This design was run with modified .lib files in place of the original ASAP7 PDK's. Gate delays, capacitances and power were changed (see the excerpt below), so these are not the results of the original ASAP7. The PDK's .lef, .gds and wire RC files are unchanged.

<file path="config.mk">
export PLATFORM = asap7
export DESIGN_NAME = dds_sweep_ctrl
export DESIGN_NICKNAME = d
export VERILOG_FILES = /design/src/rtl/dds_pkg.sv /design/src/rtl/dds_step_calc.sv /design/src/rtl/dds_sweep_ctrl.sv
export SDC_FILE = /design/constraint.sdc
export NUM_CORES = 1
export LEC_CHECK = 0
export ABC_AREA = 1
export BC_NLDM_LIB_FILES = /design/modified/asap7sc7p5t_AO_RVT_FF_nldm_211120.lib /design/modified/asap7sc7p5t_INVBUF_RVT_FF_nldm_220122.lib /design/modified/asap7sc7p5t_OA_RVT_FF_nldm_211120.lib /design/modified/asap7sc7p5t_SIMPLE_RVT_FF_nldm_211120.lib /design/modified/asap7sc7p5t_SEQ_RVT_FF_nldm_220123.lib
export BUFFER_PORTS_ARGS = -buffer_cell BUFx3_ASAP7_75t_R
export CAP_MARGIN = 5
export CORE_ASPECT_RATIO = 1.2
export CORE_MARGIN = 1
export CORE_UTILIZATION = 35
export CORNER = BC
export DETAILED_ROUTE_END_ITERATION = 7
export PLACE_DENSITY_LB_ADDON = 0.12
export SLEW_MARGIN = 25
export SYNTH_ARGS = -nofsm -noshare
export SYNTH_HDL_FRONTEND = slang
export SYNTH_HIERARCHICAL = 1
export SYNTH_MINIMUM_KEEP_SIZE = 0
export SYNTH_SLANG_ARGS = --single-unit
</file>
<file path="constraint.sdc">
# times in ps, capacitances in fF
create_clock -name clk -period 320 [get_ports clk]
set_input_delay 32 -clock clk [delete_from_list [all_inputs] [get_ports clk]]
set_output_delay 32 -clock clk [all_outputs]
set_load 2 [all_outputs]
</file>
<file path="src/rtl/dds_pkg.sv">
// Shared types and default widths for the DDS frequency-sweep sequencer.
package dds_pkg;

    localparam int unsigned DEF_WIDE_N  = 12;
    localparam int unsigned DEF_DWELL_W = 16;

    typedef enum logic {
        IDLE,
        RUN
    } state_e;

    typedef enum logic [1:0] {
        MODE_SINGLE   = 2'd0,
        MODE_LOOP     = 2'd1,
        MODE_PINGPONG = 2'd2
    } mode_e;

    // Reserved encoding 3 falls back to a single sweep.
    function automatic mode_e decode_mode(input logic [1:0] m);
        case (m)
            2'd1:    return MODE_LOOP;
            2'd2:    return MODE_PINGPONG;
            default: return MODE_SINGLE;
        endcase
    endfunction

endpackage

</file>
<file path="src/rtl/dds_step_calc.sv">
// One sweep step: add/sub in WIDE_N+1 bits, clamp at the target word, flag arrival.
module dds_step_calc
    import dds_pkg::*;
#(
    parameter int unsigned WIDE_N = DEF_WIDE_N
) (
    input  logic [WIDE_N-1:0] fw,
    input  logic [WIDE_N-1:0] step,
    input  logic [WIDE_N-1:0] stop,
    input  logic              dir,
    output logic [WIDE_N-1:0] nxt,
    output logic              at_end
);

    logic [WIDE_N:0] sum;
    logic            past;

    // Carry/borrow out means the word left the representable range.
    always_comb begin
        sum  = '0;
        past = 1'b0;
        if (dir) begin
            sum  = {1'b0, fw} + {1'b0, step};
            past = sum[WIDE_N] || (sum[WIDE_N-1:0] >= stop);
        end else begin
            sum  = {1'b0, fw} - {1'b0, step};
            past = sum[WIDE_N] || (sum[WIDE_N-1:0] <= stop);
        end
        nxt    = past ? stop : sum[WIDE_N-1:0];
        at_end = (fw == stop);
    end

endmodule

</file>
<file path="src/rtl/dds_sweep_ctrl.sv">
// Linear frequency-sweep sequencer feeding the DDS accumulator's frequency word.
module dds_sweep_ctrl
    import dds_pkg::*;
#(
    parameter int unsigned WIDE_N  = DEF_WIDE_N,
    parameter int unsigned DWELL_W = DEF_DWELL_W
) (
    input  logic               clk,
    input  logic               rst,
    input  logic               cfg_valid,
    output logic               cfg_ready,
    input  logic [WIDE_N-1:0]  cfg_start_fw,
    input  logic [WIDE_N-1:0]  cfg_stop_fw,
    input  logic [WIDE_N-1:0]  cfg_step,
    input  logic [DWELL_W-1:0] cfg_dwell,
    input  logic [1:0]         cfg_mode,
    input  logic               abort,
    output logic [WIDE_N-1:0]  fw_o,
    output logic               step_stb,
    output logic               busy,
    output logic               done
);

    state_e             state;
    mode_e              mode_q;
    logic [WIDE_N-1:0]  start_q;
    logic [WIDE_N-1:0]  stop_q;
    logic [WIDE_N-1:0]  step_q;
    logic [DWELL_W-1:0] dwell_q;
    logic [DWELL_W-1:0] dwell_cnt;
    logic               dir_q;

    logic [WIDE_N-1:0]  nxt_fwd;
    logic [WIDE_N-1:0]  nxt_rev;
    logic               at_end;
    logic               at_start;
    logic               degen;

    // Forward step toward the current stop word.
    dds_step_calc #(.WIDE_N(WIDE_N)) u_calc_fwd (
        .fw     (fw_o),
        .step   (step_q),
        .stop   (stop_q),
        .dir    (dir_q),
        .nxt    (nxt_fwd),
        .at_end (at_end)
    );

    // Reverse step used for the ping-pong turnaround.
    dds_step_calc #(.WIDE_N(WIDE_N)) u_calc_rev (
        .fw     (fw_o),
        .step   (step_q),
        .stop   (start_q),
        .dir    (~dir_q),
        .nxt    (nxt_rev),
        .at_end (at_start)
    );

    // Sitting on both endpoints at once means start==stop.
    assign degen     = (step_q == '0) || (at_end && at_start);
    assign cfg_ready = (state == IDLE);

    always_ff @(posedge clk or posedge rst) begin
        if (rst) begin
            state     <= IDLE;
            mode_q    <= MODE_SINGLE;
            start_q   <= '0;
            stop_q    <= '0;
            step_q    <= '0;
            dwell_q   <= '0;
            dwell_cnt <= '0;
            dir_q     <= 1'b1;
            fw_o      <= '0;
            step_stb  <= 1'b0;
            busy      <= 1'b0;
            done      <= 1'b0;
        end else begin
            step_stb <= 1'b0;
            done     <= 1'b0;
            case (state)
                IDLE: begin
                    if (cfg_valid) begin
                        state     <= RUN;
                        mode_q    <= decode_mode(cfg_mode);
                        start_q   <= cfg_start_fw;
                        stop_q    <= cfg_stop_fw;
                        step_q    <= cfg_step;
                        dwell_q   <= cfg_dwell;
                        dwell_cnt <= cfg_dwell;
                        dir_q     <= (cfg_stop_fw >= cfg_start_fw);
                        fw_o      <= cfg_start_fw;
                        step_stb  <= 1'b1;
                        busy      <= 1'b1;
                    end
                end
                RUN: begin
                    if (abort) begin
                        state <= IDLE;
                        busy  <= 1'b0;
                    end else if (dwell_cnt != '0) begin
                        dwell_cnt <= dwell_cnt - DWELL_W'(1);
                    end else if (degen) begin
                        // Repeating modes park on the start word until aborted.
                        if (mode_q == MODE_SINGLE) begin
                            state <= IDLE;
                            busy  <= 1'b0;
                            done  <= 1'b1;
                        end
                    end else if (at_end) begin
                        case (mode_q)
                            MODE_LOOP: begin
                                fw_o      <= start_q;
                                step_stb  <= 1'b1;
                                dwell_cnt <= dwell_q;
                            end
                            MODE_PINGPONG: begin
                                start_q   <= stop_q;
                                stop_q    <= start_q;
                                dir_q     <= ~dir_q;
                                fw_o      <= nxt_rev;
                                step_stb  <= 1'b1;
                                dwell_cnt <= dwell_q;
                            end
                            default: begin
                                state <= IDLE;
                                busy  <= 1'b0;
                                done  <= 1'b1;
                            end
                        endcase
                    end else begin
                        fw_o      <= nxt_fwd;
                        step_stb  <= 1'b1;
                        dwell_cnt <= dwell_q;
                    end
                end
                default: state <= IDLE;
            endcase
        end
    end

endmodule

</file>
<file path="asap7_excerpts/config.mk">
# Some lines of asap7/config.mk
# A value set with ?= is a default, which the design's own settings replace.
export DONT_USE_CELLS          = *x1p*_ASAP7* *xp*_ASAP7*
export DONT_USE_CELLS          += SDF* ICG*
export MIN_ROUTING_LAYER       ?= M2
export MIN_CLK_ROUTING_LAYER   ?= M4
export MAX_ROUTING_LAYER       ?= M7
</file>
<file path="asap7_excerpts/tech.lef">
# Some lines of asap7/lef/asap7_tech_1x_201209.lef
LAYER M2
  TYPE ROUTING ;
  DIRECTION HORIZONTAL ;
  WIDTH 0.018 ;
  PITCH 0.045 0.036 ;
END M2
LAYER M3
  TYPE ROUTING ;
  DIRECTION VERTICAL ;
  PITCH 0.036 ;
  WIDTH 0.018 ;
END M3
LAYER M4
  TYPE ROUTING ;
  DIRECTION HORIZONTAL ;
  PITCH 0.048 ;
  WIDTH 0.024 ;
END M4
LAYER M5
  TYPE ROUTING ;
  DIRECTION VERTICAL ;
  PITCH 0.048 ;
  WIDTH 0.024 ;
END M5
LAYER M6
  TYPE ROUTING ;
  DIRECTION HORIZONTAL ;
  PITCH 0.064 ;
  WIDTH 0.032 ;
END M6
LAYER M7
  TYPE ROUTING ;
  DIRECTION VERTICAL ;
  PITCH 0.064 ;
  WIDTH 0.032 ;
  TYPE ROUTING ;
  DIRECTION VERTICAL ;
END M7
# Some lines of asap7/lef/asap7sc7p5t_28_R_1x_220121a.lef
SITE asap7sc7p5t
  CLASS CORE ;
  SIZE 0.054 BY 0.270 ;
END asap7sc7p5t
</file>
<file path="asap7_excerpts/setRC.tcl">
# Some lines of asap7/setRC.tcl
# kohm/um and fF/um, for estimates until the routed wires are extracted.
set_layer_rc -layer M2 -resistance 4.62311E-02 -capacitance 1.84542E-01
set_layer_rc -layer M3 -resistance 3.63251E-02 -capacitance 1.53955E-01
set_layer_rc -layer M4 -resistance 2.03083E-02 -capacitance 1.89434E-01
set_layer_rc -layer M5 -resistance 1.93005E-02 -capacitance 1.71593E-01
set_layer_rc -layer M6 -resistance 1.18619E-02 -capacitance 1.76146E-01
set_layer_rc -layer M7 -resistance 1.25311E-02 -capacitance 1.47030E-01
set_wire_rc -signal -resistance 3.23151E-02 -capacitance 1.73323E-01
set_wire_rc -clock -resistance 5.13971E-02 -capacitance 1.44549E-01
</file>
<file path="asap7_excerpts/modified/cells.lib">
/* Modified .lib (not the original ASAP7 values) */
/* Excerpt of the modified library that the flow read. Cells: for some kinds of gate, the type with
   the most total area after synthesis of run 1. It also covers part of the worst setup path after
   layout of run 1. Some of that path's arcs have their delay table, with only the index points near
   the path's slews and loads. Where several tables fit an arc's edges, the slowest sets its delay;
   tables that set no delay on this path are left out. Further tables are examples, with their first
   few index points only. Units and nominal conditions, the same in each file, are given once.
   Everything else is left out. */
/* /design/modified/asap7sc7p5t_AO_RVT_FF_nldm_211120.lib (modified) */
library (asap7sc7p5t_AO_RVT_FF_nldm_211120) {
  delay_model : table_lookup;
  capacitive_load_unit (1,ff);
  leakage_power_unit : "1pW";
  time_unit : "1ps";
  voltage_unit : "1V";
  nom_voltage : 0.77;
  lu_table_template (delay_template_7x7_x1) {
    variable_1 : input_net_transition;
    variable_2 : total_output_net_capacitance;
  }
  cell (AO21x1_ASAP7_75t_R) {
    area : 0.08748;
    leakage_power () {
      value : 82.0151;
    }
    pin (Y) {
      direction : output;
      function : "(A1 * A2) + (B)";
      max_capacitance : 46.08;
    }
    pin (A1) {
      direction : input;
      capacitance : 0.564207;
      rise_capacitance : 0.564207;
      fall_capacitance : 0.556553;
    }
    pin (A2) {
      direction : input;
      capacitance : 0.577097;
      rise_capacitance : 0.577097;
      fall_capacitance : 0.576941;
    }
    pin (B) {
      direction : input;
      capacitance : 0.577361;
      rise_capacitance : 0.570404;
      fall_capacitance : 0.577361;
    }
  }
  cell (AOI22x1_ASAP7_75t_R) {
    area : 0.1458;
    pin (Y) {
      direction : output;
      function : "(!A1 * !B1) + (!A1 * !B2) + (!A2 * !B1) + (!A2 * !B2)";
      max_capacitance : 46.08;
      timing () {
        related_pin : "B2";
        timing_sense : negative_unate;
        timing_type : combinational;
        when : "(!A1 * !A2 * B1)";
        cell_fall (delay_template_7x7_x1) {
          index_1 ("5, 10");
          index_2 ("0.72, 1.44");
          values ( \
            "5.73816, 6.89075", \
            "6.86662, 8.02032" \
          );
        }
      }
    }
    pin (A1) {
      direction : input;
      capacitance : 1.09101;
      rise_capacitance : 1.09101;
      fall_capacitance : 1.07555;
    }
    pin (A2) {
      direction : input;
      capacitance : 1.21481;
      rise_capacitance : 1.21481;
      fall_capacitance : 1.21442;
    }
    pin (B1) {
      direction : input;
      capacitance : 1.0039;
      rise_capacitance : 1.00324;
      fall_capacitance : 1.0039;
    }
    pin (B2) {
      direction : input;
      capacitance : 1.13619;
      rise_capacitance : 1.12289;
      fall_capacitance : 1.13619;
    }
  }
}
/* /design/modified/asap7sc7p5t_INVBUF_RVT_FF_nldm_220122.lib (modified) */
library (asap7sc7p5t_INVBUF_RVT_FF_nldm_211120) {
  lu_table_template (delay_template_7x7_x1) {
    variable_1 : input_net_transition;
    variable_2 : total_output_net_capacitance;
  }
  cell (BUFx2_ASAP7_75t_R) {
    area : 0.0729;
    leakage_power () {
      value : 149.603;
    }
    pin (Y) {
      direction : output;
      function : "A";
      max_capacitance : 92.16;
      timing () {
        related_pin : "A";
        timing_sense : positive_unate;
        timing_type : combinational;
        cell_rise (delay_template_7x7_x1) {
          index_1 ("5, 10, 20");
          index_2 ("1.44, 2.88");
          values ( \
            "7.44314, 8.78456", \
            "8.3375, 9.6755", \
            "9.92247, 11.2521" \
          );
        }
      }
    }
    pin (A) {
      direction : input;
      capacitance : 0.530879;
      rise_capacitance : 0.530879;
      fall_capacitance : 0.53057;
    }
  }
  cell (INVx1_ASAP7_75t_R) {
    area : 0.04374;
    leakage_power () {
      value : 33.5947;
    }
    pin (Y) {
      direction : output;
      function : "!A";
      max_capacitance : 46.08;
      timing () {
        related_pin : "A";
        timing_sense : negative_unate;
        timing_type : combinational;
        cell_fall (delay_template_7x7_x1) {
          index_1 ("10, 20, 40, 80");
          index_2 ("0.72, 1.44, 2.88, 5.76");
          values ( \
            "3.95999, 5.3176, 7.6177, 12.043", \
            "4.98574, 6.80733, 9.62046, 14.237", \
            "6.26518, 8.72119, 12.5252, 18.2574", \
            "7.77609, 11.0717, 16.0941, 23.87" \
          );
        }
      }
    }
    pin (A) {
      direction : input;
      capacitance : 0.533298;
      rise_capacitance : 0.533269;
      fall_capacitance : 0.533298;
    }
  }
}
/* /design/modified/asap7sc7p5t_OA_RVT_FF_nldm_211120.lib (modified) */
library (asap7sc7p5t_OA_RVT_FF_nldm_211120) {
  lu_table_template (delay_template_7x7_x1) {
    variable_1 : input_net_transition;
    variable_2 : total_output_net_capacitance;
  }
  cell (OAI21x1_ASAP7_75t_R) {
    area : 0.11664;
    leakage_power () {
      value : 121.794;
    }
    pin (Y) {
      direction : output;
      function : "(!A1 * !A2) + (!B)";
      max_capacitance : 46.08;
      timing () {
        related_pin : "A1";
        timing_sense : negative_unate;
        timing_type : combinational;
        cell_rise (delay_template_7x7_x1) {
          index_1 ("5, 10");
          index_2 ("0.72, 1.44, 2.88");
          values ( \
            "7.16665, 8.96764, 12.4522", \
            "8.58175, 10.3545, 13.8497" \
          );
        }
      }
    }
    pin (A1) {
      direction : input;
      capacitance : 0.904623;
      rise_capacitance : 0.904623;
      fall_capacitance : 0.894192;
    }
    pin (A2) {
      direction : input;
      capacitance : 0.787612;
      rise_capacitance : 0.786655;
      fall_capacitance : 0.787612;
    }
    pin (B) {
      direction : input;
      capacitance : 1.00659;
      rise_capacitance : 1.00614;
      fall_capacitance : 1.00659;
    }
  }
}
/* /design/modified/asap7sc7p5t_SIMPLE_RVT_FF_nldm_211120.lib (modified) */
library (asap7sc7p5t_SIMPLE_RVT_FF_nldm_250407) {
  lu_table_template (delay_template_7x7) {
    variable_1 : input_net_transition;
    variable_2 : total_output_net_capacitance;
  }
  power_lut_template (power_template_7x7) {
    variable_1 : input_transition_time;
    variable_2 : total_output_net_capacitance;
  }
  cell (AND3x1_ASAP7_75t_R) {
    area : 0.08748;
    cell_leakage_power : 102.527;
    leakage_power () {
      value : 102.527;
    }
    pin (Y) {
      direction : output;
      function : "(A * B * C)";
      max_capacitance : 46.08;
      timing () {
        related_pin : "A";
        timing_sense : positive_unate;
        timing_type : combinational;
        cell_rise (delay_template_7x7) {
          index_1 ("5, 10");
          index_2 ("0.72, 1.44, 2.88");
          values ( \
            "14.5913, 16.9628, 21.0122", \
            "15.7546, 18.1128, 22.156" \
          );
        }
      }
    }
    pin (A) {
      direction : input;
      capacitance : 0.581457;
      rise_capacitance : 0.580656;
      fall_capacitance : 0.581457;
    }
    pin (B) {
      direction : input;
      capacitance : 0.545078;
      rise_capacitance : 0.545078;
      fall_capacitance : 0.535136;
    }
    pin (C) {
      direction : input;
      capacitance : 0.574421;
      rise_capacitance : 0.574421;
      fall_capacitance : 0.563795;
    }
  }
  cell (FAx1_ASAP7_75t_R) {
    area : 0.20412;
    pin (CON) {
      direction : output;
      function : "(!A * !B) + (!A * !CI) + (!B * !CI)";
      max_capacitance : 46.08;
      timing () {
        related_pin : "B";
        timing_sense : negative_unate;
        timing_type : combinational;
        when : "(!A * CI)";
        cell_rise (delay_template_7x7) {
          index_1 ("5, 10, 20, 40");
          index_2 ("1.44, 2.88, 5.76");
          values ( \
            "10.35, 14.4635, 22.5611", \
            "11.114, 15.2588, 23.3935", \
            "12.7362, 16.9107, 25.0916", \
            "16.0023, 20.3452, 28.5549" \
          );
        }
      }
    }
    pin (SN) {
      direction : output;
      function : "(A * B * !CI) + (A * !B * CI) + (!A * B * CI) + (!A * !B * !CI)";
      max_capacitance : 46.08;
    }
    pin (A) {
      direction : input;
      capacitance : 1.75722;
      rise_capacitance : 1.75722;
      fall_capacitance : 1.7556;
    }
    pin (B) {
      direction : input;
      capacitance : 1.9281;
      rise_capacitance : 1.92529;
      fall_capacitance : 1.9281;
    }
    pin (CI) {
      direction : input;
      capacitance : 1.42011;
      rise_capacitance : 1.41817;
      fall_capacitance : 1.42011;
    }
  }
  cell (MAJx2_ASAP7_75t_R) {
    area : 0.13122;
    cell_leakage_power : 280.652;
    leakage_power () {
      value : 280.652;
    }
    pin (Y) {
      direction : output;
      function : "(A * B) + (A * C) + (B * C)";
      max_capacitance : 92.16;
    }
    pin (A) {
      direction : input;
      capacitance : 0.567677;
      rise_capacitance : 0.567677;
      fall_capacitance : 0.567413;
    }
    pin (B) {
      direction : input;
      capacitance : 1.0756;
      rise_capacitance : 1.0661;
      fall_capacitance : 1.0756;
    }
    pin (C) {
      direction : input;
      capacitance : 0.926272;
      rise_capacitance : 0.924079;
      fall_capacitance : 0.926272;
    }
  }
  cell (NAND2x1_ASAP7_75t_R) {
    area : 0.08748;
    cell_leakage_power : 108.804;
    leakage_power () {
      value : 108.804;
    }
    pin (Y) {
      direction : output;
      function : "(!A) + (!B)";
      max_capacitance : 46.08;
      internal_power () {
        related_pin : "B";
        rise_power (power_template_7x7) {
          index_1 ("5, 10, 20");
          index_2 ("0.72, 1.44, 2.88");
          values ( \
            "0.380718, 0.416248, 0.448757", \
            "0.347238, 0.378063, 0.413918", \
            "0.335401, 0.353842, 0.378582" \
          );
        }
      }
    }
    pin (A) {
      direction : input;
      capacitance : 0.852394;
      rise_capacitance : 0.852394;
      fall_capacitance : 0.825795;
    }
    pin (B) {
      direction : input;
      capacitance : 0.853634;
      rise_capacitance : 0.852363;
      fall_capacitance : 0.853634;
    }
  }
  cell (NAND3x1_ASAP7_75t_R) {
    area : 0.16038;
    pin (Y) {
      direction : output;
      function : "(!A) + (!B) + (!C)";
      max_capacitance : 46.08;
      timing () {
        related_pin : "B";
        timing_sense : negative_unate;
        timing_type : combinational;
        cell_rise (delay_template_7x7) {
          index_1 ("10, 20, 40");
          index_2 ("1.44, 2.88");
          values ( \
            "7.73736, 10.1248", \
            "9.72276, 12.1286", \
            "12.8661, 15.899" \
          );
        }
      }
    }
    pin (A) {
      direction : input;
      capacitance : 1.12234;
      rise_capacitance : 1.11885;
      fall_capacitance : 1.12234;
    }
    pin (B) {
      direction : input;
      capacitance : 1.09175;
      rise_capacitance : 1.09175;
      fall_capacitance : 1.05629;
    }
    pin (C) {
      direction : input;
      capacitance : 1.05339;
      rise_capacitance : 1.05339;
      fall_capacitance : 1.01413;
    }
  }
  cell (NOR2x1_ASAP7_75t_R) {
    area : 0.08748;
    cell_leakage_power : 48.6253;
    leakage_power () {
      value : 48.6253;
    }
    pin (Y) {
      direction : output;
      function : "(!A * !B)";
      max_capacitance : 46.08;
      timing () {
        related_pin : "B";
        timing_sense : negative_unate;
        timing_type : combinational;
        cell_rise (delay_template_7x7) {
          index_1 ("5, 10, 20");
          index_2 ("1.44, 2.88");
          values ( \
            "5.158, 7.61807", \
            "6.12956, 8.6097", \
            "7.73663, 10.6395" \
          );
        }
      }
      internal_power () {
        related_pin : "B";
        rise_power (power_template_7x7) {
          index_1 ("5, 10");
          index_2 ("0.72, 1.44");
          values ( \
            "0.885821, 0.906292", \
            "0.863061, 0.880037" \
          );
        }
      }
    }
    pin (A) {
      direction : input;
      capacitance : 0.838869;
      rise_capacitance : 0.810618;
      fall_capacitance : 0.838869;
    }
    pin (B) {
      direction : input;
      capacitance : 0.850226;
      rise_capacitance : 0.850226;
      fall_capacitance : 0.848717;
    }
  }
  cell (OR2x2_ASAP7_75t_R) {
    area : 0.08748;
    cell_leakage_power : 209.326;
    leakage_power () {
      value : 209.326;
    }
    pin (Y) {
      direction : output;
      function : "(A) + (B)";
      max_capacitance : 92.16;
      timing () {
        related_pin : "A";
        timing_sense : positive_unate;
        timing_type : combinational;
        cell_rise (delay_template_7x7) {
          index_1 ("5, 10");
          index_2 ("1.44, 2.88, 5.76");
          values ( \
            "9.99859, 11.6473, 14.5538", \
            "11.0911, 12.7355, 15.6474" \
          );
        }
      }
    }
    pin (A) {
      direction : input;
      capacitance : 0.453554;
      rise_capacitance : 0.443594;
      fall_capacitance : 0.453554;
    }
    pin (B) {
      direction : input;
      capacitance : 0.451913;
      rise_capacitance : 0.451913;
      fall_capacitance : 0.451462;
    }
  }
  cell (TIEHIx1_ASAP7_75t_R) {
    area : 0.04374;
    cell_leakage_power : 1.107;
    leakage_power () {
      value : 1.107;
    }
    pin (H) {
      direction : output;
      function : "1";
    }
  }
  cell (XOR2x1_ASAP7_75t_R) {
    area : 0.17496;
    pin (Y) {
      direction : output;
      function : "(A * !B) + (!A * B)";
      max_capacitance : 46.08;
      timing () {
        related_pin : "A";
        timing_sense : positive_unate;
        timing_type : combinational;
        when : "!B";
        cell_rise (delay_template_7x7) {
          index_1 ("10, 20");
          index_2 ("1.44, 2.88, 5.76");
          values ( \
            "8.52654, 10.5553, 14.4626", \
            "9.78136, 11.8065, 15.7165" \
          );
        }
      }
    }
    pin (A) {
      direction : input;
      capacitance : 1.36036;
      rise_capacitance : 1.36036;
      fall_capacitance : 1.35016;
    }
    pin (B) {
      direction : input;
      capacitance : 1.35754;
      rise_capacitance : 1.35754;
      fall_capacitance : 1.30842;
    }
  }
  cell (XOR2x2_ASAP7_75t_R) {
    area : 0.16038;
    cell_leakage_power : 186.11;
    leakage_power () {
      value : 186.11;
    }
    pin (Y) {
      direction : output;
      function : "(A * !B) + (!A * B)";
      max_capacitance : 92.16;
    }
    pin (A) {
      direction : input;
      capacitance : 0.796661;
      rise_capacitance : 0.734975;
      fall_capacitance : 0.796661;
    }
    pin (B) {
      direction : input;
      capacitance : 0.865392;
      rise_capacitance : 0.865392;
      fall_capacitance : 0.86016;
    }
  }
}
/* /design/modified/asap7sc7p5t_SEQ_RVT_FF_nldm_220123.lib (modified) */
library (asap7sc7p5t_SEQ_RVT_FF_nldm_220123) {
  lu_table_template (delay_template_7x7) {
    variable_1 : input_net_transition;
    variable_2 : total_output_net_capacitance;
  }
  power_lut_template (passive_power_template_7x1) {
    variable_1 : input_transition_time;
  }
  cell (DFFASRHQNx1_ASAP7_75t_R) {
    area : 0.37908;
    leakage_power () {
      value : 272.66;
    }
    pin (QN) {
      direction : output;
      function : "IQN";
      max_capacitance : 46.08;
      timing () {
        related_pin : "CLK";
        timing_sense : non_unate;
        timing_type : rising_edge;
        cell_fall (delay_template_7x7) {
          index_1 ("5, 10");
          index_2 ("0.72, 1.44, 2.88");
          values ( \
            "32.1397, 35.5878, 41.1458", \
            "33.488, 36.9406, 42.4992" \
          );
        }
      }
    }
    pin (CLK) {
      direction : input;
      capacitance : 0.548436;
      rise_capacitance : 0.548436;
      fall_capacitance : 0.548224;
      internal_power () {
        when : "(!D * !RESETN * !SETN * !QN)";
        rise_power (passive_power_template_7x1) {
          index_1 ("5, 10");
          values ( \
            "0.48168, 0.47471" \
          );
        }
      }
    }
    pin (D) {
      direction : input;
      capacitance : 0.679538;
      rise_capacitance : 0.679538;
      fall_capacitance : 0.676357;
    }
    pin (RESETN) {
      direction : input;
      capacitance : 0.875171;
      rise_capacitance : 0.875171;
      fall_capacitance : 0.87233;
    }
    pin (SETN) {
      direction : input;
      capacitance : 1.26926;
      rise_capacitance : 1.2667;
      fall_capacitance : 1.26926;
    }
    ff (IQN,IQNN) {
      clear : "!SETN";
      clocked_on : "CLK";
      next_state : "!D";
      preset : "!RESETN";
    }
  }
}
</file>
The following results are with the modified .lib, not the original.
# Use of the excerpt's cells after synthesis of run 1
[synth_cell_usage]
columns = ["lib_cell", "count", "total_area_um2"]
rows = [
  ["NAND2x1", 457, 39.978],
  ["DFFASRHQNx1", 87, 32.980],
  ["NOR2x1", 173, 15.134],
  ["NAND3x1", 75, 12.028],
  ["XOR2x2", 69, 11.066],
  ["INVx1", 213, 9.317],
  ["AO21x1", 90, 7.873],
  ["XOR2x1", 22, 3.849],
  ["MAJx2", 21, 2.756],
  ["BUFx2", 29, 2.114],
  ["OAI21x1", 18, 2.100],
  ["AOI22x1", 14, 2.041],
  ["FAx1", 4, 0.816],
  ["OR2x2", 9, 0.787],
  ["AND3x1", 8, 0.700],
  ["TIEHIx1", 1, 0.044],
  ["other types (23)", 239, 33.534],
  ["total", 1529, 177.118],
]

# Slew, load and delay along the final worst setup path of run 1
# Extracted parasitics: loads include the wires, and delays are computed at the effective capacitance, not at the whole load.
[layout_launch]
path_type = "register -> register"
launch_clock_arrival_ps = 25.0
[layout_arcs]
columns = ["lib_cell", "arc", "edge_in_out", "wire_delay_in_ps", "in_slew_ps", "load_fF", "arc_delay_ps"]
rows = [
  ["DFFASRHQNx1", "CLK to QN", "rise to fall", 0.0, 8.4, 2.45, 40.3],
  ["INVx1", "A to Y", "fall to rise", 0.2, 22.1, 9.04, 21.3],
  ["INVx1", "A to Y", "rise to fall", 1.0, 40.2, 3.94, 14.6],
  ["FAx1", "B to CON", "fall to rise", 0.2, 19.4, 1.88, 13.9],
  ["INVx1", "A to Y", "rise to fall", 0.1, 24.1, 0.84, 5.6],
  ["NAND2x1", "A to Y", "fall to rise", 0.0, 6.6, 1.06, 5.5],
  ["NAND2x1", "B to Y", "rise to fall", 0.1, 6.9, 3.57, 6.7],
  ["NAND3x1", "B to Y", "fall to rise", 0.4, 11.8, 2.20, 9.3],
  ["NAND3x1", "A to Y", "rise to fall", 0.2, 14.0, 0.93, 4.5],
  ["NAND2x1", "B to Y", "fall to rise", 0.1, 6.4, 2.91, 7.5],
  ["XOR2x1", "A to Y", "rise to rise", 0.4, 13.7, 4.66, 13.1],
  ["XOR2x1", "A to Y", "rise to rise", 0.6, 17.7, 1.75, 9.9],
  ["NOR2x2", "A to Y", "rise to fall", 0.2, 9.9, 1.85, 5.8],
  ["NAND2x1", "A to Y", "fall to rise", 0.1, 6.2, 1.43, 6.0],
  ["NOR3x1", "A to Y", "rise to fall", 0.1, 8.1, 0.87, 5.2],
  ["NOR2x1", "B to Y", "fall to rise", 0.0, 8.3, 1.70, 6.2],
  ["NAND2x2", "A to Y", "rise to fall", 0.1, 8.9, 17.43, 11.6],
  ["NAND2x2", "B to Y", "fall to rise", 3.9, 30.2, 21.35, 24.2],
  ["NAND2x2", "B to Y", "rise to fall", 2.2, 45.6, 1.84, 6.1],
  ["NAND2x2", "B to Y", "fall to rise", 0.1, 8.5, 1.31, 4.3],
  ["AOI22x1", "B2 to Y", "rise to fall", 0.1, 6.2, 0.72, 6.0],
  ["AO21x1", "A1 to Y", "fall to fall", 0.1, 11.8, 1.44, 14.1],
  ["NAND2x1", "B to Y", "fall to rise", 0.2, 9.0, 0.88, 4.8],
  ["NAND2x1", "A to Y", "rise to fall", 0.1, 7.0, 0.91, 3.8],
  ["NAND2x1", "B to Y", "fall to rise", 0.1, 8.2, 0.83, 4.5],
]
[layout_capture]
arrival_ps = 290.6
required_time_ps = 332.7
slack_ps = 42.1

The following results are with the modified .lib, not the original.
==> flow_summary_export.csv, run 1 <==
group,metric,value,unit
outcome,outcome,"complete, no violations",
sta,setup_tns,0,ps
worst_setup_path,ff2ff_path_depth,24,
final_layout,final_cell_mix,"NAND2x1, INVx1, NOR2x1",
hold_path,whs_path_depth,2,
worst_setup_path,crit_required,333,ps
detailed_routing,wl_m4,142,um
synth,synth_seq_cells,87,
placement,numPortBuffers,73,
detailed_routing,viasPerCell,6.31,
worst_setup_path,crit_chain,"INVx1 > INVx1 > FAx1 > INVx1 > NAND2x1 > NAND2x1 > NAND3x1 > NAND3x1 > NAND2x1 > XOR2x1 > XOR2x1 > NOR2x2 > NAND2x1 > NOR3x1 > NOR2x1 > NAND2x2 > NAND2x2 > NAND2x2 > NAND2x2 > AOI22x1 > AO21x1 > NAND2x1 > NAND2x1 > NAND2x1",
floorplanning,die_h,26.6,um
sta,rsz0062_at_grt,"no",
final_layout,area_growth,8.41,%
final_layout,nets,1732,
grt,grt_pass1_vias,10900,
synth,synth-compound-area-share,0.0938,
detailed_routing,wl_m3,2.29,mm
worst_setup_path,cp_common_cell,"NAND2x1",
floorplanning,start_util,0.356,
synth,synth_comb_area_leader,"simple AND/OR/NAND/NOR gates",
clock_network,cts_buffer_depth,2,
synth,synth_ff_type,"DFFASRHQNx1",
grt,grt_pass1_wl,6.31,mm
sta,maxSlewViolCount,0,
final_layout,fin_cells,1855,
worst_setup_path,r2r_end,"fw_o[2]",
synth,synth-seq-area-share,0.186,
synth,synth_cell_types,39,
final_layout,layout_commonest_cell,"NAND2x1",
placement,dpl.cell_count,1839,
floorplanning,fp-row-count,90,
grt,grt_max_degree,84,
placement,hpwlAfterDp,3.35,mm
hold_path,min_to,"step_q[4]",
floorplanning,core_area,497,um^2
synth,synth-warning-count,34,
hold_path,min_from,"cfg_step[4]",
sta,tightest_slew,159,ps
synth,synth_largest_area_cell,"NAND2x1",
worst_setup_path,path_class,"reg2reg",
clock_network,cts_buffers,9,
detailed_routing,wl_m2,1.70,mm
worst_setup_path,endpoint_kind,"flop",
worst_setup_path,critPathMaxStageDelay,40,ps
sta,maxSlewHeadroom,0.504,
sta,fin_crit_sh,0.868,
detailed_routing,drt_first_iter_violations,190,
synth,synth_area,177,um^2
clock_network,h-tree-depth,3,
worst_setup_path,r2r_slack,42,ps
placement,globalplace.congestion,0.599,
sta,fin_crit,278,ps
clock_network,ctsResizeCount,0,
detailed_routing,wl_per_cell,2.26,um
sta,fmax,3.60,GHz
clock_network,cts.clk_slew.worst_paths,11,ps
synth,synthArstFlopShare,1.00,
sta,skew,3.21,ps
clock_network,post-cts-setup-buffers,0,
detailed_routing,drc,0,
synth,ys_top_cells_by_area,"NAND2x1, DFFASRHQNx1, NOR2x1",
final_layout,diodes,0,
sta,hold_viol_final,0,
synth,synth_xor_area_frac,0.120,
synth,synth-simple-area-share,0.496,
floorplanning,io_pins,74,
clock_network,cts-root-buf,"BUFx8",
detailed_routing,drt_wl_total,4.19,mm
worst_setup_path,r2r_start,"step_q[1]",
worst_setup_path,cp_max_fo,13,
synth,postSynthAreaPerCell,0.116,um^2
clock_network,cts_tree,"built",
hold_path,worstHoldPathType,"in2reg",
final_layout,drive_above_1_share,0.226,
clock_network,cts_sinks,87,
synth,yosysTopAreaCellShare,0.226,
detailed_routing,antenna_left,0,
sta,setup_viol,0,
worst_setup_path,slowest_stage,"DFFASRHQNx1",
flow_run,drv_cap,0,
synth,syn_inst,1529,
detailed_routing,num_vias,11700,
floorplanning,die_x,22.5,um
clock_network,clk_latency,27,ps
synth,synthAdderAreaFrac,0.0202,
grt,track_usage,0.0858,
grt,grt_overflow,0,
floorplanning,die_area,600,um^2
clock_network,cts_hold_buf,0,
final_layout,fill_cells,2664,
detailed_routing,firstDrtPassIters,4,
worst_setup_path,start_kind,"flop",
worst_setup_path,arrival,291,ps
[critical path, delay by kind of cell, from the launching register on]
family                     cells  cell delay (ps)
buffers and inverters          3               41
DFF                            1               40
adders and majority gates      1               14
and+or+nand+nor               16              116
xor gates and xnor gates       2               23
AOI/OAI and AO/OA              2               20
[registers in the layout, summed over array words and instances, names as in the netlist]
register	cells
step_stb	1
dwell_cnt	16
state	1
fw_o	12
step_q	12
dwell_q	16
done	1
busy	1
start_q	12
mode_q	2
dir_q	1
stop_q	12
[cell usage after synthesis, types with 3 or more instances]
| cell | count |
|---|---|
| AND2x2 | 5 |
| BUFx6f | 4 |
| DFFASRHQNx1 | 87 |
| XNOR2x2 | 31 |
| NOR3x1 | 13 |
| AOI21x1 | 17 |
| OA21x2 | 14 |
| OR2x2 | 9 |
| OAI21x1 | 18 |
| BUFx2 | 29 |
| XOR2x1 | 22 |
| FAx1 | 4 |
| NOR2x2 | 7 |
| NAND2x1 | 457 |
| BUFx3 | 5 |
| AND3x1 | 8 |
| XNOR2x1 | 8 |
| NOR2x1 | 173 |
| INVx2 | 11 |
| BUFx12f | 3 |
| XOR2x2 | 69 |
| NAND2x2 | 97 |
| NAND3x1 | 75 |
| MAJx2 | 21 |
| AOI22x1 | 14 |
| AO21x1 | 90 |
| INVx1 | 213 |
| BUFx8 | 4 |
| AND4x1 | 4 |
[stage by stage]
stage / worst slack, ps / util / hold WS, ps / instance area, um^2
floorplan: 86.6 / - / 33.2 / 181
global placement: 50.9 / 0.381 / 35.2 / 189
detailed placement: 47.3 / 0.381 / 34.6 / 189
CTS: 44.8 / 0.386 / 8.07 / 192
global route: 31.7 / 0.386 / 9.19 / 192
finish: 42.1 / 0.386 / 10.6 / 192
[per-layer routing]
metal | global-route usage | part of all wire | vias to the layer above
M1 | - | - | 4772
M2 | 0.190 | 0.41 | 6530
M3 | 0.195 | 0.55 | 338
M4 | 0.0119 | 0.034 | 59
M5 | 0.0131 | 0.015 | 0
M6 | 0 | 0 | 0
M7 | 0 | 0 | -
[how the worst max path moves through the flow]
| stage | startpoint | end | slack [ps] | depth (start not counted) |
|---|---|---|---|---|
| floorplan | step_q[1] | fw_o[3] | 87 | 25 |
| global placement | step_q[1] | fw_o[11] | 51 | 24 |
| detailed placement | step_q[1] | fw_o[2] | 47 | 24 |
| CTS | step_q[1] | fw_o[2] | 45 | 24 |
| global route | step_q[1] | fw_o[2] | 32 | 24 |
| finish | step_q[1] | fw_o[2] | 42 | 24 |
[cell families (layout without fill, tap and decap cells)]
group	count (synthesis)	after routing
flops	87	87
buf+inv	270	330
xor+xnor	130	130
simple gates	855	855
other cells	1	87
fa+ha+maj	25	25
compound gates	161	161
[cell type report]
cell class / instances / area [um^2] / area share
repair buffers: 89 / 7.84 / 0.0409
clock inverters: 7 / 1.08 / 0.00562
inverters: 225 / 10.1 / 0.0525
well taps: 180 / 5.25 / 0.0273
tie cells: 87 / 3.81 / 0.0198
clock buffers: 9 / 1.57 / 0.00820
multi-input cells: 1171 / 129 / 0.674
flip-flops and latches: 87 / 33.0 / 0.172
Power of run 1 is not shown: default switching activity piles up to over one toggle a cycle in this logic, so the estimate is an artifact.
==> run 2, diff against run 1 <==
--- a/config.mk
+++ b/config.mk
@@ -7,7 +7,7 @@
 export LEC_CHECK = 0
 export ABC_AREA = 1
 export BC_NLDM_LIB_FILES = /design/modified/asap7sc7p5t_AO_RVT_FF_nldm_211120.lib /design/modified/asap7sc7p5t_INVBUF_RVT_FF_nldm_220122.lib /design/modified/asap7sc7p5t_OA_RVT_FF_nldm_211120.lib /design/modified/asap7sc7p5t_SIMPLE_RVT_FF_nldm_211120.lib /design/modified/asap7sc7p5t_SEQ_RVT_FF_nldm_220123.lib
-export BUFFER_PORTS_ARGS = -buffer_cell BUFx3_ASAP7_75t_R
+export BUFFER_PORTS_ARGS = -buffer_cell BUFx2_ASAP7_75t_R
 export CAP_MARGIN = 5
 export CORE_ASPECT_RATIO = 1.2
 export CORE_MARGIN = 1
The following results are with the modified .lib, not the original.
==> flow_summary_export.csv, run 2 (same netlist as run 1, synthesis figures left out) <==
group,metric,value,unit
outcome,outcome,"complete, no violations",
floorplanning,die_x,22.5,um
final_layout,drive_above_1_share,0.227,
sta,setup_viol,0,
sta,hold_viol_final,0,
detailed_routing,drc,0,
clock_network,cts_buffer_depth,2,
grt,grt_pass1_wl,6.33,mm
sta,postLayoutSetupSlackWorst,46.0,ps
floorplanning,io_pins,74,
placement,numPortBuffers,73,
final_layout,final_cell_mix,"NAND2x1, INVx1, NOR2x1",
detailed_routing,viasPerCell,6.38,
worst_setup_path,start_kind,"flop",
floorplanning,start_util,0.356,
clock_network,ctsResizeCount,0,
placement,place_ws,49.7,ps
sta,maxSlewHeadroom,0.597,
worst_setup_path,crit_required,333,ps
detailed_routing,firstDrtPassIters,4,
final_layout,top_regs,"dwell_cnt (16), dwell_q (16)",
detailed_routing,drt_wl_total,4.19,mm
hold_path,min_from,"cfg_step[5]",
worst_setup_path,arrival,287,ps
clock_network,cts.clk_slew.worst_paths,10,ps
sta,skew,3.96,ps
floorplanning,die_area,600,um^2
clock_network,cts_sinks,87,
sta,maxSlewViolCount,0,
grt,grt_pass1_vias,11000,
detailed_routing,num_vias,11900,
flow_run,drv_cap,0,
clock_network,h-tree-depth,3,
clock_network,cts-root-buf,"BUFx8",
sta,rsz0062_at_grt,"no",
floorplanning,die_h,26.6,um
grt,track_usage,0.0858,
worst_setup_path,r2r_start,"step_q[1]",
clock_network,clk_latency,27,ps
clock_network,cts_tree,"built",
final_layout,final_cell_area,191,um^2
placement,hpwlAfterDp,3.32,mm
final_layout,area_growth,7.69,%
final_layout,diodes,0,
final_layout,nets,1733,
floorplanning,core_area,497,um^2
grt,grt_overflow,0,
worst_setup_path,endpoint_kind,"flop",
final_layout,layout_commonest_cell,"NAND2x1",
hold_path,worstHoldPathType,"in2reg",
sta,fin_crit_sh,0.856,
clock_network,post-cts-setup-buffers,0,
worst_setup_path,ff2ff_path_depth,24,
sta,fmax,3.65,GHz
worst_setup_path,crit_start,"step_q[1]",
sta,setup_tns,0,ps
worst_setup_path,path_class,"reg2reg",
worst_setup_path,cp_max_fo,13,
floorplanning,fp-row-count,90,
detailed_routing,drt_first_iter_violations,154,
clock_network,cts_hold_buf,0,
grt,grt_max_degree,63,
placement,globalplace.congestion,0.597,
detailed_routing,wl_per_cell,2.26,um
sta,tightest_slew,129,ps
hold_path,whs_path_depth,2,
placement,place_area,188,um^2
sta,fin_crit,274,ps
detailed_routing,antenna_left,0,
clock_network,cts_buffers,9,
-- run 2: per-stage QoR --
stage	hold slack (ps)	utilization	std cells
final	11.7	0.384	1856
after global routing	9.81	0.384	1856
after CTS	11.2	0.384	1856
after detailed placement	35.0	0.379	1840
after global placement	35.0	0.379	1840
after floorplan	33.2	-	1615
-- run 2: area by class of cell --
type,count,area (um^2)
Tap cell,180,5.25
Clock inverter,6,0.729
Inverter,225,10.1
Clock buffer,10,1.68
Tie cell,87,3.81
Multi-Input combinational cell,1171,129
Fill cell,2595,307
Timing Repair Buffer,90,6.81
Sequential cell,87,33.0
-- run 2: metal layers --
metal / up-vias / routed length (um) / GRT usage
M1: 4777 / - / -
M2: 6673 / 1690 / 0.190
M3: 340 / 2270 / 0.194
M4: 60 / 153 / 0.0124
M5: 0 / 73 / 0.0152
M6: 0 / 0 / 0
M7: - / 0 / 0
-- run 2: path summary, 6_finish.rpt --
kind / to / slack, ps
max: fw_o[0] / 46
min: step_q[5] / 12
max reg2reg: fw_o[0] / 46
min reg2reg: busy / 35
max in group asynchronous: step_q[5] / 225
min in group asynchronous: stop_q[7] / 20
-- run 2: worst max-delay path, stage by stage, from the launching register on --
cell and delay [ps]:
DFFASRHQNx1 40, INVx1 21, INVx1 14, FAx1 13, INVx1 5, NAND2x1 6
NAND2x1 6, NAND3x1 9, NAND3x1 5, NAND2x1 7, XOR2x1 13, XOR2x1 10
NOR2x2 6, NAND2x1 6, NOR3x1 5, NOR2x1 6, NAND2x2 11, NAND2x2 24
NAND2x1 6, NAND2x1 5, AOI22x1 6, AO21x1 13, NAND2x1 4, NAND2x1 4
NAND2x1 4
Power of run 2 is left out for the same reason.
